--- config.mk ---
export PLATFORM = ihp-sg13g2
export DESIGN_NAME = lru_matrix_ctrl
export DESIGN_NICKNAME = d
export VERILOG_FILES = /design/src/rtl/lru_matrix_ctrl.sv
export SDC_FILE = /design/constraint.sdc
export NUM_CORES = 1
export LEC_CHECK = 0
export BUFFER_PORTS_ARGS = -buffer_cell sg13g2_buf_2
export CORE_MARGIN = 20
export CORE_UTILIZATION = 37
export DETAILED_ROUTE_END_ITERATION = 16
export PLACE_DENSITY = 0.7
export SLEW_MARGIN = 10
export SYNTH_ARGS = -nofsm -noshare
export SYNTH_HDL_FRONTEND = slang
export SYNTH_SLANG_ARGS = --single-unit
--- constraint.sdc ---
create_clock -name aclk_i -period 0.9 [get_ports aclk_i]
set_input_delay 0.045 -clock aclk_i [delete_from_list [all_inputs] [get_ports aclk_i]]
set_output_delay 0.045 -clock aclk_i [all_outputs]
set_load 0.05 [all_outputs]
--- src/rtl/lru_matrix_ctrl.sv ---
// Matrix-LRU replacement controller: owns the read-modify-write of per-set
// LRU matrices in a 1-cycle-latency BRAM and self-initialises after reset.
module lru_matrix_ctrl #(
   parameter int WAYS         = 4,
   parameter int SETS         = 8,
   parameter int WAY_BITS     = $clog2(WAYS),
   parameter int SET_BITS     = $clog2(SETS),
   parameter int MATRIX_WIDTH = WAYS * WAYS
) (
   input  logic                    aclk_i,
   input  logic                    arst_i,
   input  logic                    req_valid_i,
   output logic                    req_ready_o,
   input  logic                    req_op_i,
   input  logic [SET_BITS-1:0]     req_set_i,
   input  logic [WAY_BITS-1:0]     req_way_i,
   output logic                    resp_valid_o,
   input  logic                    resp_ready_i,
   output logic [WAY_BITS-1:0]     resp_way_o,
   output logic                    err_o,
   output logic                    init_done_o,
   output logic [SET_BITS-1:0]     matrix_addr_o,
   input  logic [MATRIX_WIDTH-1:0] matrix_vec_i,
   output logic                    write_vec_o,
   output logic [MATRIX_WIDTH-1:0] updated_matrix_vec_o
);

   typedef enum logic [2:0] {INIT, IDLE, RD, UPD, RESP} state_t;

   function automatic logic [MATRIX_WIDTH-1:0] init_vec();
      logic [MATRIX_WIDTH-1:0] v;
      v = '0;
      for (int i = 0; i < WAYS; i++)
         for (int j = 0; j < WAYS; j++)
            if (i > j) v[i*WAYS+j] = 1'b1;
      return v;
   endfunction

   localparam logic [MATRIX_WIDTH-1:0] INIT_VEC = init_vec();
   localparam logic [SET_BITS-1:0] LAST_SET = SET_BITS'(SETS - 1);
   localparam logic [WAY_BITS:0] WAYS_LIM = (WAY_BITS+1)'(WAYS);

   state_t                    state;
   logic [SET_BITS-1:0]       init_cnt;
   logic [SET_BITS-1:0]       addr_q;
   logic                      write_q;
   logic                      op_q;
   logic [WAY_BITS-1:0]       way_q;
   logic                      ready_q;
   logic                      resp_valid_q;
   logic [WAY_BITS-1:0]       resp_way_q;
   logic                      err_q;
   logic                      done_q;

   logic [WAY_BITS-1:0]       victim;
   logic                      row_zero;
   logic [WAY_BITS-1:0]       tgt;
   logic [MATRIX_WIDTH-1:0]   upd_vec;
   logic                      bad_way;

   // Scan downwards so the lowest qualifying row wins; none -> way 0.
   always_comb begin
      victim   = '0;
      row_zero = 1'b0;
      for (int i = WAYS - 1; i >= 0; i--) begin
         row_zero = 1'b1;
         for (int j = 0; j < WAYS; j++)
            if (j != i && matrix_vec_i[i*WAYS+j]) row_zero = 1'b0;
         if (row_zero) victim = WAY_BITS'(i);
      end
   end

   always_comb begin
      tgt     = op_q ? victim : way_q;
      upd_vec = '0;
      for (int i = 0; i < WAYS; i++)
         for (int j = 0; j < WAYS; j++)
            if (i == j)
               upd_vec[i*WAYS+j] = 1'b0;
            else if (i == int'(tgt))
               upd_vec[i*WAYS+j] = 1'b1;
            else if (j == int'(tgt))
               upd_vec[i*WAYS+j] = 1'b0;
            else
               upd_vec[i*WAYS+j] = matrix_vec_i[i*WAYS+j];
   end

   assign bad_way = !req_op_i && ({1'b0, req_way_i} >= WAYS_LIM);

   // During reset the BRAM port shows the INIT write, so an UPD write is dropped.
   assign matrix_addr_o        = arst_i ? '0 : addr_q;
   assign write_vec_o          = arst_i | write_q;
   assign updated_matrix_vec_o = (state == UPD && !arst_i) ? upd_vec : INIT_VEC;

   assign req_ready_o  = ready_q;
   assign resp_valid_o = resp_valid_q;
   assign resp_way_o   = resp_way_q;
   assign err_o        = err_q;
   assign init_done_o  = done_q;

   always_ff @(posedge aclk_i) begin
      if (arst_i) begin
         state        <= INIT;
         init_cnt     <= '0;
         addr_q       <= '0;
         write_q      <= 1'b1;
         op_q         <= 1'b0;
         way_q        <= '0;
         ready_q      <= 1'b0;
         resp_valid_q <= 1'b0;
         resp_way_q   <= '0;
         err_q        <= 1'b0;
         done_q       <= 1'b0;
      end else begin
         err_q <= 1'b0;
         unique case (state)
            INIT: begin
               if (init_cnt == LAST_SET) begin
                  state   <= IDLE;
                  write_q <= 1'b0;
                  ready_q <= 1'b1;
                  done_q  <= 1'b1;
               end else begin
                  init_cnt <= init_cnt + 1'b1;
                  addr_q   <= init_cnt + 1'b1;
               end
            end
            IDLE: begin
               if (req_valid_i && ready_q) begin
                  op_q  <= req_op_i;
                  way_q <= req_way_i;
                  if (bad_way) begin
                     err_q <= 1'b1;
                  end else begin
                     state   <= RD;
                     ready_q <= 1'b0;
                     addr_q  <= req_set_i;
                  end
               end
            end
            RD: begin
               state   <= UPD;
               write_q <= 1'b1;
            end
            UPD: begin
               write_q <= 1'b0;
               if (op_q) begin
                  resp_way_q   <= victim;
                  resp_valid_q <= 1'b1;
                  state        <= RESP;
               end else begin
                  ready_q <= 1'b1;
                  state   <= IDLE;
               end
            end
            RESP: begin
               if (resp_ready_i) begin
                  resp_valid_q <= 1'b0;
                  ready_q      <= 1'b1;
                  state        <= IDLE;
               end
            end
            default: state <= INIT;
         endcase
      end
   end

endmodule

--- ihp-sg13g2_excerpts/config.mk ---
# Excerpt of ihp-sg13g2/config.mk
# A value set with ?= is a default, which the design's own settings replace.
export DONT_USE_CELLS += \
sg13g2_lgcp_1 \
sg13g2_sighold \
sg13g2_slgcp_1 \
sg13g2_dfrbp_2
export IO_PLACER_V ?= Metal2
export IO_PLACER_H ?= Metal3
export MIN_ROUTING_LAYER    ?= Metal2
export MAX_ROUTING_LAYER    ?= Metal5
--- ihp-sg13g2_excerpts/tech.lef ---
# Excerpt of ihp-sg13g2/lef/sg13g2_tech.lef
LAYER Metal1
  TYPE ROUTING ;
  DIRECTION HORIZONTAL ;
  PITCH 0.42 ;
  WIDTH 0.16 ;
END Metal1
LAYER Metal2
  TYPE ROUTING ;
  DIRECTION VERTICAL ;
  PITCH 0.48 ;
  WIDTH 0.20 ;
END Metal2
LAYER Metal3
  TYPE ROUTING ;
  DIRECTION HORIZONTAL ;
  PITCH 0.42 ;
  WIDTH 0.20 ;
END Metal3
LAYER Metal4
  TYPE ROUTING ;
  DIRECTION VERTICAL ;
  PITCH 0.48 ;
  WIDTH 0.20 ;
END Metal4
LAYER Metal5
  TYPE ROUTING ;
  DIRECTION HORIZONTAL ;
  PITCH 0.42 ;
  WIDTH 0.20 ;
END Metal5
# Excerpt of ihp-sg13g2/lef/sg13g2_stdcell.lef
SITE CoreSite
  CLASS CORE ;
  SIZE 0.48 BY 3.78 ;
END CoreSite
--- ihp-sg13g2_excerpts/setRC.tcl ---
# Excerpt of ihp-sg13g2/setRC.tcl
# Resistance in kohm and capacitance in pF, per um of wire. Final timing uses extracted values instead.
set_layer_rc -layer Metal2 -resistance 2.53519E-03 -capacitance 1.69121E-04
set_layer_rc -layer Metal3 -resistance 1.54329E-03 -capacitance 1.82832E-04
set_layer_rc -layer Metal4 -resistance 6.31424E-04 -capacitance 1.66454E-04
set_layer_rc -layer Metal5 -resistance 6.84051E-04 -capacitance 8.57431E-05
set_wire_rc -signal -resistance 2.07259E-03 -capacitance 1.73072E-04
set_wire_rc -clock -resistance 2.48603E-03 -capacitance 1.44812E-04
--- ihp-sg13g2_excerpts/cells.lib ---
/* An excerpt, not the whole library; the values are those that the flow read. It holds, for a
   selection of cell families, the type with the most instances after synthesis (run 1). It also
   covers part of the worst setup path after layout (run 1). Delay tables are given for some arcs of
   that path. Other cells, attributes and tables are omitted. */
/* ihp-sg13g2/lib/sg13g2_stdcell_typ_1p20V_25C.lib */
library (sg13g2_stdcell_typ_1p20V_25C) {
  delay_model : table_lookup;
  capacitive_load_unit (1,pf);
  leakage_power_unit : "1pW";
  time_unit : "1ns";
  voltage_unit : "1V";
  nom_temperature : 25;
  nom_voltage : 1.2;
  operating_conditions (sg13g2_stdcell_typ_1p20V_25C) {
    process : 1;
    temperature : 25;
    voltage : 1.2;
  }
  lu_table_template (TIMING_DELAY_7x7ds1) {
    variable_1 : input_net_transition;
    variable_2 : total_output_net_capacitance;
  }
  cell (sg13g2_a21oi_1) {
    area : 9.072;
    cell_leakage_power : 114.477;
    pin (Y) {
      direction : "output";
      function : "!((A1*A2)+B1)";
    }
    pin (A1) {
      direction : "input";
      capacitance : 0.00301392;
    }
    pin (A2) {
      direction : "input";
      capacitance : 0.00304949;
    }
    pin (B1) {
      direction : "input";
      capacitance : 0.00287829;
    }
  }
  cell (sg13g2_buf_1) {
    area : 7.2576;
    pin (X) {
      direction : "output";
      function : "A";
      timing () {
        related_pin : "A";
        timing_sense : positive_unate;
        timing_type : combinational;
        cell_rise (TIMING_DELAY_7x7ds1) {
          index_1 ("0.0186, 0.0966, 0.174, 0.3294, 0.6408, 1.263, 2.5074");
          index_2 ("0.001, 0.0234, 0.039, 0.0648, 0.108, 0.18, 0.3");
          values ( \
            "0.0497009, 0.115315, 0.158891, 0.230819, 0.350969, 0.551218, 0.884669", \
            "0.0829743, 0.149228, 0.192875, 0.26469, 0.385024, 0.585176, 0.91895", \
            "0.103788, 0.170779, 0.214343, 0.286279, 0.406452, 0.606907, 0.940268", \
            "0.132908, 0.202704, 0.246186, 0.317797, 0.437829, 0.63809, 0.971759", \
            "0.172056, 0.249008, 0.292117, 0.363637, 0.483223, 0.683356, 1.01661", \
            "0.224761, 0.315172, 0.358203, 0.429152, 0.5489, 0.747993, 1.08054", \
            "0.295565, 0.406667, 0.45348, 0.525325, 0.64542, 0.845755, 1.1786" \
          );
        }
      }
    }
    pin (A) {
      direction : "input";
      capacitance : 0.00226339;
    }
  }
  cell (sg13g2_dfrbpq_1) {
    area : 48.9888;
    cell_leakage_power : 510.516;
    pin (Q) {
      direction : "output";
      function : "IQ";
    }
    pin (CLK) {
      direction : "input";
      capacitance : 0.00276968;
    }
    pin (D) {
      direction : "input";
      capacitance : 0.00141962;
    }
    pin (RESET_B) {
      direction : "input";
      capacitance : 0.00508666;
    }
    ff (IQ,IQN) {
      clear : "RESET_B'";
      clocked_on : "CLK";
      next_state : "D";
    }
  }
  cell (sg13g2_dfrbpq_2) {
    area : 50.8032;
    pin (Q) {
      direction : "output";
      function : "IQ";
      timing () {
        related_pin : "CLK";
        timing_sense : non_unate;
        timing_type : rising_edge;
        cell_fall (TIMING_DELAY_7x7ds1) {
          index_1 ("0.0186, 0.0966, 0.174, 0.3294, 0.6408, 1.263, 2.5074");
          index_2 ("0.001, 0.0468, 0.078, 0.1296, 0.216, 0.36, 0.6");
          values ( \
            "0.166796, 0.229169, 0.264228, 0.321604, 0.417295, 0.576601, 0.841756", \
            "0.204373, 0.266674, 0.301771, 0.359087, 0.454836, 0.614001, 0.879566", \
            "0.229688, 0.291984, 0.327085, 0.384473, 0.480137, 0.639458, 0.904642", \
            "0.266348, 0.328652, 0.363775, 0.42114, 0.516847, 0.676008, 0.941281", \
            "0.317347, 0.379652, 0.414753, 0.472102, 0.567793, 0.727, 0.992259", \
            "0.386113, 0.448498, 0.483598, 0.540978, 0.636648, 0.795895, 1.06114", \
            "0.47277, 0.535037, 0.570129, 0.627507, 0.723248, 0.882508, 1.14765" \
          );
        }
      }
    }
    pin (CLK) {
      direction : "input";
      capacitance : 0.00277906;
    }
    pin (D) {
      direction : "input";
      capacitance : 0.00142328;
    }
    pin (RESET_B) {
      direction : "input";
      capacitance : 0.00513072;
    }
    ff (IQ,IQN) {
      clear : "RESET_B'";
      clocked_on : "CLK";
      next_state : "D";
    }
  }
  cell (sg13g2_nand3b_1) {
    area : 12.7008;
    pin (Y) {
      direction : "output";
      function : "!(!A_N*B*C)";
      timing () {
        related_pin : "A_N";
        timing_sense : positive_unate;
        timing_type : combinational;
        cell_fall (TIMING_DELAY_7x7ds1) {
          index_1 ("0.0186, 0.0966, 0.174, 0.3294, 0.6408, 1.263, 2.5074");
          index_2 ("0.001, 0.0234, 0.039, 0.0648, 0.108, 0.18, 0.3");
          values ( \
            "0.0761481, 0.214057, 0.307378, 0.461502, 0.71923, 1.14883, 1.86472", \
            "0.107709, 0.245637, 0.339225, 0.493611, 0.751407, 1.18122, 1.89755", \
            "0.127132, 0.265134, 0.35891, 0.513288, 0.772956, 1.2013, 1.91731", \
            "0.155041, 0.292877, 0.386609, 0.541097, 0.799201, 1.22905, 1.94541", \
            "0.192686, 0.330485, 0.424028, 0.578499, 0.836764, 1.26663, 1.98261", \
            "0.239366, 0.381156, 0.473999, 0.627672, 0.88559, 1.31557, 2.03175", \
            "0.293573, 0.447047, 0.540555, 0.693723, 0.950757, 1.38022, 2.09688" \
          );
        }
      }
    }
    pin (A_N) {
      direction : "input";
      capacitance : 0.00222256;
    }
    pin (B) {
      direction : "input";
      capacitance : 0.00297309;
    }
    pin (C) {
      direction : "input";
      capacitance : 0.00298984;
    }
  }
  cell (sg13g2_nor2_1) {
    area : 7.2576;
    cell_leakage_power : 82.9235;
    pin (Y) {
      direction : "output";
      function : "!(A+B)";
    }
    pin (A) {
      direction : "input";
      capacitance : 0.00304068;
    }
    pin (B) {
      direction : "input";
      capacitance : 0.00291906;
    }
  }
}
The excerpt's cells in the synthesized netlist (run 1)
- instances and area (library cell ; count ; area of all instances (um^2)):
    a21oi_1 ; 23 ; 208.7
    dfrbpq_1 ; 18 ; 881.8
    nor2_1 ; 15 ; 108.9
    buf_1 ; 9 ; 65.3
    nand3b_1 ; 2 ; 25.4
    other types (28) ; 93 ; 961.6
    total ; 160 ; 2251.6

Worst setup path after layout (run 1), arc by arc
With extracted wires. A load is pins plus wire; the timer also models wire resistance, so a delay can differ from the table's value at that load.
- kind: reg-to-output
- clock arrival at the launching flip-flop: 0.1956 ns
- arc by arc (library cell ; timing arc ; edges ; input wire delay (ns) ; slew at the input (ns) ; output load (pF) ; arc delay (ns)):
    dfrbpq_2 ; CLK -> Q ; rise -> fall ; 0.0000 ; 0.0456 ; 0.0098 ; 0.1918
    nand3b_1 ; A_N -> Y ; fall -> fall ; 0.0002 ; 0.0289 ; 0.0091 ; 0.1304
    nand2b_2 ; A_N -> Y ; fall -> fall ; 0.0001 ; 0.0991 ; 0.0210 ; 0.1685
    buf_8 ; A -> X ; fall -> fall ; 0.0002 ; 0.0792 ; 0.0298 ; 0.1020
    nor3_2 ; C -> Y ; fall -> rise ; 0.0006 ; 0.0280 ; 0.0157 ; 0.1158
    buf_1 ; A -> X ; rise -> rise ; 0.0002 ; 0.1315 ; 0.0063 ; 0.1081
    a21oi_2 ; B1 -> Y ; rise -> fall ; 0.0000 ; 0.0384 ; 0.0135 ; 0.0415
    buf_8 ; A -> X ; fall -> fall ; 0.0002 ; 0.0649 ; 0.0589 ; 0.1048
- data arrival time: 1.1617 ns
- required time: 0.8550 ns
- slack: -0.3067 ns

==> results.py, run 1 <==
metrics = {
    "route": {
        "routed_wl_mm": 6.01,
        "drt-initial-drc-count": 137,
        "viasPerCell": 5.07,
        "drc": 0,
        "wl_metal3_mm": 2.27,
        "vias": 1459,
        "wl_metal2_mm": 3.54,
        "ant_nets": 0,
        "firstDrtPassIters": 4,
        "metal4_length_um": 196,
        "wl_per_cell_um": 20.9,
    },
    "clock_network": {
        "htree_levels": 2,
        "path_clk_slew_ns": 0.05,
        "cts_hold_buffers": 0,
        "clkSinkCount": 18,
        "root_buffer": "buf_4",
        "clockBufferDepth": 2,
        "cts_buffers": 5,
        "cts_tree": "done",
        "clock_latency_ns": 0.20,
    },
    "layout": {
        "syn2layout_area_growth_pct": 67.6,
        "final_common_cell": "buf_1",
        "nets": 313,
        "drive_gt1_share_pct": 41.0,
        "fillers": 273,
        "stdcell_area_um2": 3770,
        "fin_util_pct": 67.6,
        "layout_common_cells": "buf_1, buf_2, buf_8",
        "num_antenna_cells": 0,
    },
    "place": {
        "dpl_cell_area_um2": 3140,
        "portBuffers": 42,
        "hpwl_mm": 4.39,
        "gp_congestion": 0.504,
    },
    "global_route": {
        "grt_pass1_vias": 1445,
        "grt_use_total_pct": 5.95,
        "grt_pass1_wl_mm": 9.01,
        "grt_max_degree": 9,
        "antenna_found_initial": 0,
        "gr-total-overflow": 0,
    },
    "power_and_ir_drop": {
        "pwr-share-comb_pct": 11.5,
        "power_frac_seq_pct": 63.7,
        "sw_frac_of_total_pct": 19.2,
        "leakage_nw": 146,
        "peakVddDrop_uv": 4340,
        "finalPower_mw": 1.75,
        "p_sw_mw": 0.335,
        "pwr-share-clk_pct": 24.8,
        "p_per_area_nw_per_um2": 463,
        "p_int_mw": 1.41,
    },
    "die": {
        "n_tap_cell": 0,
        "fp.dieW_um": 118,
        "core-area_um2": 5580,
        "ios": 52,
        "num_rows": 19,
        "die_h_um": 118,
        "start_util_pct": 40.3,
        "die_area_um2": 13900,
    },
    "setup_path": {
        "crit_buf_inv": 3,
        "crit_fanout": 6,
        "start_kind": "flop",
        "crit_path_frequent_cell": "buf_8",
        "cp_slowest_cell": "dfrbpq_2",
        "rr_startpoint": "state[2]",
        "timing.rr.end": "way_q[0]",
        "r2r_cells": 7,
        "cp_top_family": "simple AND/OR/NAND/NOR gates",
        "cp_data_arrival_time_ns": 1.16,
        "cp_slowest_stage_delay_ns": 0.19,
        "crit_chain": "nand3b_1, nand2b_2, buf_8, nor3_2, buf_1, a21oi_2, buf_8",
        "criticalPathCategory": "reg -> out",
        "reg2reg_slack_ns": -0.17,
        "worstPathRequired_ns": 0.85,
        "cp-end-kind": "primary output",
    },
    "logic_synthesis": {
        "ys_ff_latch": 18,
        "synthFlopType": "dfrbpq_1",
        "synth_area_um2": 2250,
        "yosys_warnings": 1,
        "yosysUniqueCellTypes": 33,
        "syn_area_per_cell_um2": 14.1,
        "ys_seq_area_share_pct": 39.2,
        "postSynthCellCount": 160,
    },
    "min_path": {
        "min_from": "arst_i",
        "hold_path_depth": 2,
        "min_to": "op_q",
        "hp-class": "in -> reg",
    },
    "timing": {
        "post-route-period-util_pct": 134,
        "tns_ns": -4.42,
        "setup_ws_ns": -0.307,
        "fanout_violations": 0,
        "setup_violations": 25,
        "fin_skew_ns": 0.00743,
        "hold_violations": 0,
        "grt_setup_unrepaired": "yes",
        "slew_viol_final": 0,
        "fmax_mhz": 829,
        "maxSlewHeadroom_pct": 91.1,
        "worst_slew_pin_slew_ns": 0.223,
        "finalCriticalPeriod_ns": 1.21,
    },
    "status": {
        "violations": "negative setup slack",
        "status": "finished, violations left",
    },
    "run": {
        "max_cap_violations": 0,
    },
}
cells in the mapped netlist, drive strengths merged, types with 3 or more instances:
master | count | area, um2
nand3 | 3 | 27.2
or2 | 3 | 27.2
nand2b | 5 | 50.8
a21o | 6 | 76.2
nor2b | 10 | 94.3
a21oi | 23 | 209
nor3 | 13 | 132
dfrbpq | 18 | 882
inv | 13 | 70.8
buf | 13 | 132
mux2 | 7 | 129
o21ai | 5 | 45.4
nor2 | 16 | 120
nand2 | 10 | 76.2
layout make-up:
cell class	instances	area [um2]	area share, %
Inverter	13	74.4	1.97
Clock buffer	6	79.8	2.12
Tie cell	23	167	4.42
Multi-Input combinational cell	114	1340	35.5
Timing Repair Buffer	112	1210	32.1
Sequential cell	18	891	23.6
Clock inverter	2	10.9	0.288
sequential cells by signal, indices dropped and copies added (netlist names):
signal        count
req_ready_o       1
resp_valid_o      1
state             3
op_q              1
way_q             2
write_q           1
resp_way_o        2
init_cnt          3
init_done_o       1
addr_q            3
power by group through the flow:
| stage | clock network (mW) | logic, mW | registers (mW) |
|---|---|---|---|
| 6_report | 0.433 | 0.200 | 1.11 |
| 3_5_place_dp | 0 | 0.181 | 1.12 |
| 5_1_grt | 0.490 | 0.218 | 1.11 |
| 2_1_floorplan | 0 | 0.108 | 1.12 |
| 3_3_place_gp | 0 | 0.180 | 1.12 |
| 4_1_cts | 0.445 | 0.184 | 1.11 |
routing by layer:
layer	up-vias	part of all wire [%]	global-route usage (%)
Metal5	-	0	0
Metal2	648	59	16.4
Metal4	0	3.3	0
Metal1	776	-	-
Metal3	35	38	8.42
cells by family (layout without fill, tap and decap cells):
| kind of cell | after synthesis | in the layout | synth area share (%) |
|---|---|---|---|
| flip-flops | 18 | 18 | 39.2 |
| AND/OR/NAND/NOR | 68 | 68 | 27.7 |
| XOR/XNOR | 2 | 2 | 1.29 |
| other | 2 | 23 | 0.645 |
| buffers and inverters | 26 | 133 | 9.03 |
| AO/OA/AOI/OAI | 37 | 37 | 16.4 |
| multiplexers | 7 | 7 | 5.72 |
worst reg2reg max path: cells and delay by family, from the launching register on:
family | cells | stage delay, ns
and+or+nand+nor | 4 | 0.43
DFF | 1 | 0.19
buffers and inverters | 2 | 0.16
muxes | 1 | 0.15
worst max-delay path by stage:
| stage | to | slack, ns | cells after the start | start |
|---|---|---|---|---|
| floorplan | updated_matrix_vec_o[1] | -0.12 | 5 | state[0] |
| global placement | updated_matrix_vec_o[11] | -0.22 | 8 | matrix_vec_i[11] |
| detailed placement | updated_matrix_vec_o[6] | -0.24 | 7 | matrix_vec_i[11] |
| CTS | updated_matrix_vec_o[13] | -0.29 | 7 | state[2] |
| global route | updated_matrix_vec_o[9] | -0.40 | 7 | state[2] |
| finish | updated_matrix_vec_o[9] | -0.31 | 7 | state[2] |
metrics by stage:
step,worst slack (ns),cells,hold slack [ns]
finish,-0.307,288,0.0275
CTS,-0.289,283,0.0128
floorplan,-0.124,181,0.159
detailed placement,-0.238,267,0.218
global route,-0.403,288,0.0253
global placement,-0.224,267,0.209
what timing repair did:
| action | CTS | global route |
|---|---|---|
| endpoints found under the setup margin | 23 | 29 |
| gates resized for setup | 44 | 32 |
| setup buffers | 10 | 10 |
| pin swaps | 12 | 19 |
No activity file was read; power rests on OpenSTA's default activity.
==> run 2: changes to the inputs <==
CORE_UTILIZATION = 35   (was 37)
PLACE_DENSITY = 0.67   (was 0.7)
==> results.py, run 2 (synthesis gave the netlist of run 1 again) <==
metrics = {
    "status": {
        "status": "finished, violations left",
        "violations": "negative setup slack",
    },
    "place": {
        "gp_congestion": 0.496,
        "dp_cells": 263,
        "hpwl_mm": 4.24,
        "portBuffers": 42,
    },
    "layout": {
        "num_antenna_cells": 0,
        "fillers": 317,
        "multi_input_area_um2": 1330,
        "syn2layout_area_growth_pct": 70.0,
        "nets": 320,
        "fin_cells": 295,
        "reg_top3": "addr_q x3, init_cnt x3, state x3",
        "drive_gt1_share_pct": 41.7,
        "layout_common_cells": "buf_1, buf_2, tiehi, buf_8",
        "final_common_cell": "buf_1",
        "seq_area_um2": 893,
    },
    "global_route": {
        "grt_pass1_vias": 1482,
        "grt_pass1_wl_mm": 9.01,
        "grt_max_degree": 9,
        "grt_use_total_pct": 5.69,
        "antenna_found_initial": 0,
        "gr-total-overflow": 0,
    },
    "timing": {
        "fmax_mhz": 834,
        "setup_violations": 25,
        "hold_violations": 0,
        "post-route-period-util_pct": 133,
        "fanout_violations": 0,
        "setup_ws_ns": -0.299,
        "slew_viol_final": 0,
        "fin_skew_ns": 0.00323,
        "maxSlewHeadroom_pct": 91.0,
        "worst_slew_pin_slew_ns": 0.225,
        "finalCriticalPeriod_ns": 1.20,
        "holdWs_ns": 0.0690,
        "grt_setup_unrepaired": "yes",
    },
    "route": {
        "routed_wl_mm": 6.21,
        "wl_metal2_mm": 3.84,
        "vias": 1476,
        "drc": 0,
        "firstDrtPassIters": 4,
        "wl_metal3_mm": 2.15,
        "drt-initial-drc-count": 92,
        "wl_per_cell_um": 21.1,
        "viasPerCell": 5.00,
        "ant_nets": 0,
        "metal4_length_um": 223,
    },
    "min_path": {
        "hold_path_depth": 3,
        "min_to": "write_q",
        "min_from": "arst_i",
        "hp-class": "in -> reg",
    },
    "setup_path": {
        "worstPathRequired_ns": 0.85,
        "rr_startpoint": "state[2]",
        "cp-end-kind": "primary output",
        "cp_data_arrival_time_ns": 1.15,
        "start_kind": "flop",
        "criticalPathCategory": "reg -> out",
        "timing.rr.end": "way_q[0]",
        "crit_fanout": 5,
        "reg2reg_slack_ns": -0.14,
        "r2r_cells": 7,
    },
    "clock_network": {
        "clock_latency_ns": 0.19,
        "clkSinkCount": 18,
        "root_buffer": "buf_4",
        "cts_buffers": 5,
        "cts_tree": "done",
        "path_clk_slew_ns": 0.04,
        "clockBufferDepth": 2,
        "htree_levels": 2,
    },
    "run": {
        "max_cap_violations": 0,
    },
    "die": {
        "n_tap_cell": 0,
        "die_h_um": 120,
        "start_util_pct": 37.4,
        "ios": 52,
        "fp.dieW_um": 120,
        "num_rows": 20,
        "core-area_um2": 6020,
        "die_area_um2": 14500,
    },
    "power_and_ir_drop": {
        "p_per_area_nw_per_um2": 458,
        "leakage_nw": 169,
        "finalPower_mw": 1.75,
        "peakVddDrop_uv": 4840,
    },
}
run 2: layer usage:
layer   global-route usage, %  part of all wire (%)  vias up
Metal5                      0                     0        -
Metal2                   16.3                    62      646
Metal3                   7.59                    35       39
Metal1                      -                     -      791
Metal4                      0                   3.6        0
run 2: worst max path at each step:
stage | startpoint | endpoint | slack, ns | depth (start not counted)
after floorplan | state[0] | updated_matrix_vec_o[1] | -0.12 | 5
after global placement | matrix_vec_i[6] | updated_matrix_vec_o[8] | -0.19 | 8
after detailed placement | matrix_vec_i[11] | updated_matrix_vec_o[3] | -0.24 | 7
after CTS | state[2] | updated_matrix_vec_o[13] | -0.29 | 7
after global routing | state[2] | updated_matrix_vec_o[9] | -0.41 | 7
final | op_q | updated_matrix_vec_o[4] | -0.30 | 8
run 2: metrics by stage:
step | utilization, % | instance area (um2) | worst slack, ns | TNS [ns]
after floorplan | - | 2470 | -0.124 | -1.02
after CTS | 59.4 | 3580 | -0.294 | -3.73
final | 63.6 | 3830 | -0.299 | -4.29
after detailed placement | 51.4 | 3100 | -0.240 | -2.71
after global routing | 63.6 | 3830 | -0.405 | -6.19
after global placement | 51.4 | 3100 | -0.190 | -2.18
run 2: report_power, final:
group | total [mW] | internal (mW) | switching, mW
registers | 1.11 | 1.10 | 0.0101
logic | 0.216 | 0.0927 | 0.123
clock network | 0.423 | 0.223 | 0.200
total | 1.75 | 1.42 | 0.333
run 2: area by class of cell:
| cell class | instances | area share, % |
|---|---|---|
| tie | 23 | 4.36 |
| sequential | 18 | 23.3 |
| clock inverter | 2 | 0.284 |
| clock buffer | 6 | 2.09 |
| timing repair buffer | 119 | 33.4 |
| inverter | 13 | 1.90 |
| multi-input combinational | 114 | 34.6 |
run 2: critical path, stage by stage (launching register included):
cell and delay, ns:
dfrbpq_2 0.23, inv_2 0.04, a221oi_1 0.16, nor2b_2 0.10, nor3_2 0.11, buf_1 0.10
buf_2 0.09, a21oi_2 0.04, buf_8 0.10
run 2: what timing repair did:
action | 4_1_cts | 5_1_grt
resized for setup | 39 | 49
setup buffers | 21 | 15
setup endpoints to repair | 20 | 30
hold buffers | 0 | 0
pin swaps | 15 | 19
==> run 3: changes to the inputs <==
REMOVE_ABC_BUFFERS = 1   (was default)
==> results.py, run 3 (synthesis gave the netlist of run 1 again) <==
metrics = {
    "status": {
        "status": "finished, violations left",
        "violations": "negative setup slack",
    },
    "setup_path": {
        "path_depth": 7,
        "cp_data_arrival_time_ns": 1.20,
        "cp_slowest_stage_delay_ns": 0.19,
        "cp_slowest_cell": "dfrbpq_2",
        "crit_path_frequent_cell": "buf_8",
        "reg2reg_slack_ns": -0.19,
        "r2r_cells": 10,
        "crit_chain": "nand3b_1, nand2b_2, buf_8, nor3_2, buf_2, a21oi_2, buf_8",
        "crit_fanout": 6,
        "criticalPathCategory": "reg -> out",
        "crit_buf_inv": 3,
        "cp_top_family": "simple AND/OR/NAND/NOR gates",
        "cp-end-kind": "primary output",
        "worstPathRequired_ns": 0.85,
        "start_kind": "flop",
    },
    "global_route": {
        "grt_pass1_vias": 1420,
        "grt_use_total_pct": 5.51,
        "gr-total-overflow": 0,
        "grt_pass1_wl_mm": 8.88,
        "antenna_found_initial": 0,
        "grt_max_degree": 9,
    },
    "power_and_ir_drop": {
        "finalPower_mw": 1.70,
        "peakVddDrop_uv": 7060,
        "leakage_nw": 178,
        "p_int_mw": 1.39,
        "pwr-share-clk_pct": 23.5,
        "p_per_area_nw_per_um2": 474,
        "pwr-share-comb_pct": 11.3,
        "power_frac_seq_pct": 65.2,
        "p_sw_mw": 0.309,
        "sw_frac_of_total_pct": 18.2,
    },
    "layout": {
        "layout_common_cells": "buf_1, buf_2, tiehi",
        "syn2layout_area_growth_pct": 59.5,
        "seq_area_um2": 887,
        "nets": 306,
        "drive_gt1_share_pct": 33.6,
        "reg_top3": "addr_q x3, init_cnt x3, state x3",
        "num_antenna_cells": 0,
        "fin_util_pct": 59.6,
        "fillers": 335,
        "multi_input_area_um2": 1250,
        "final_common_cell": "buf_1",
    },
    "clock_network": {
        "cts_tree": "done",
        "clkSinkCount": 18,
        "clockBufferDepth": 2,
        "root_buffer": "buf_4",
        "htree_levels": 2,
        "clock_latency_ns": 0.18,
        "cts_buffers": 5,
        "cts_hold_buffers": 0,
        "path_clk_slew_ns": 0.04,
    },
    "die": {
        "ios": 52,
        "die_h_um": 120,
        "num_rows": 20,
        "die_area_um2": 14500,
        "fp.dieW_um": 120,
        "core-area_um2": 6020,
        "n_tap_cell": 0,
        "start_util_pct": 37.4,
    },
    "timing": {
        "worst_slew_pin_slew_ns": 0.214,
        "setup_violations": 22,
        "fmax_mhz": 800,
        "finalCriticalPeriod_ns": 1.25,
        "maxSlewHeadroom_pct": 91.5,
        "fin_skew_ns": 0.00534,
        "post-route-period-util_pct": 139,
        "fanout_violations": 0,
        "tns_ns": -4.80,
        "slew_viol_final": 0,
        "hold_violations": 0,
        "setup_ws_ns": -0.350,
        "grt_setup_unrepaired": "yes",
    },
    "place": {
        "gp_congestion": 0.486,
        "hpwl_mm": 4.28,
        "portBuffers": 42,
    },
    "route": {
        "drt-initial-drc-count": 58,
        "wl_per_cell_um": 20.2,
        "firstDrtPassIters": 4,
        "drc": 0,
        "routed_wl_mm": 5.67,
        "vias": 1436,
        "viasPerCell": 5.13,
        "ant_nets": 0,
    },
    "min_path": {
        "hp-class": "in -> reg",
        "hold_path_depth": 3,
    },
    "run": {
        "max_cap_violations": 0,
    },
}
## run 3: cell count changes in the layout (fill, tap and decap cells not counted), sizes merged
cell	change
buf	-15
## run 3: timing repair
item	4_1_cts	5_1_grt
setup endpoints to repair	21	28
hold endpoints to repair	0	0
gates resized for setup	49	12
pin swaps	12	13
setup buffers	8	6
## run 3: worst paths after layout
kind,start,endpoint
setup / recovery,state[2],updated_matrix_vec_o[13]
hold / removal,arst_i,write_q
setup reg to reg,state[2],addr_q[1]
hold reg to reg,init_done_o,init_done_o
## run 3: power groups by stage
stage	Sequential, mW	Clock, mW	Combinational (mW)
2_1_floorplan	1.13	0	0.0915
3_3_place_gp	1.12	0	0.179
3_5_place_dp	1.12	0	0.182
4_1_cts	1.11	0.415	0.186
5_1_grt	1.11	0.452	0.212
6_report	1.11	0.400	0.193
## run 3: layout make-up
cell class | instances | area share [%]
Timing Repair Buffer | 105 | 31.5
Clock buffer | 5 | 2.02
Sequential cell | 18 | 24.7
Clock inverter | 2 | 0.303
Multi-Input combinational cell | 114 | 34.8
Inverter | 13 | 2.02
Tie cell | 23 | 4.65
## run 3: worst min-delay path: cells and delay by family
kind	cells	cell delay, ns
AO/OA/AOI/OAI	1	0.05
buffers and inverters	2	0.13
## run 3: stage by stage
stage	hold WS (ns)	std cells	cell area, um2	setup slack [ns]
5_1_grt	0.0758	280	3590	-0.402
6_report	0.0802	280	3590	-0.350
3_5_place_dp	0.270	259	3030	-0.189
4_1_cts	0.0724	274	3480	-0.281
2_1_floorplan	0.0977	168	2270	-0.173
3_3_place_gp	0.266	259	3030	-0.182
## run 3: per-layer routing
| metal | GRT usage [%] | routed length [um] |
|---|---|---|
| Metal4 | 0 | 106 |
| Metal2 | 15.0 | 3350 |
| Metal5 | 0 | 8 |
| Metal3 | 7.94 | 2200 |
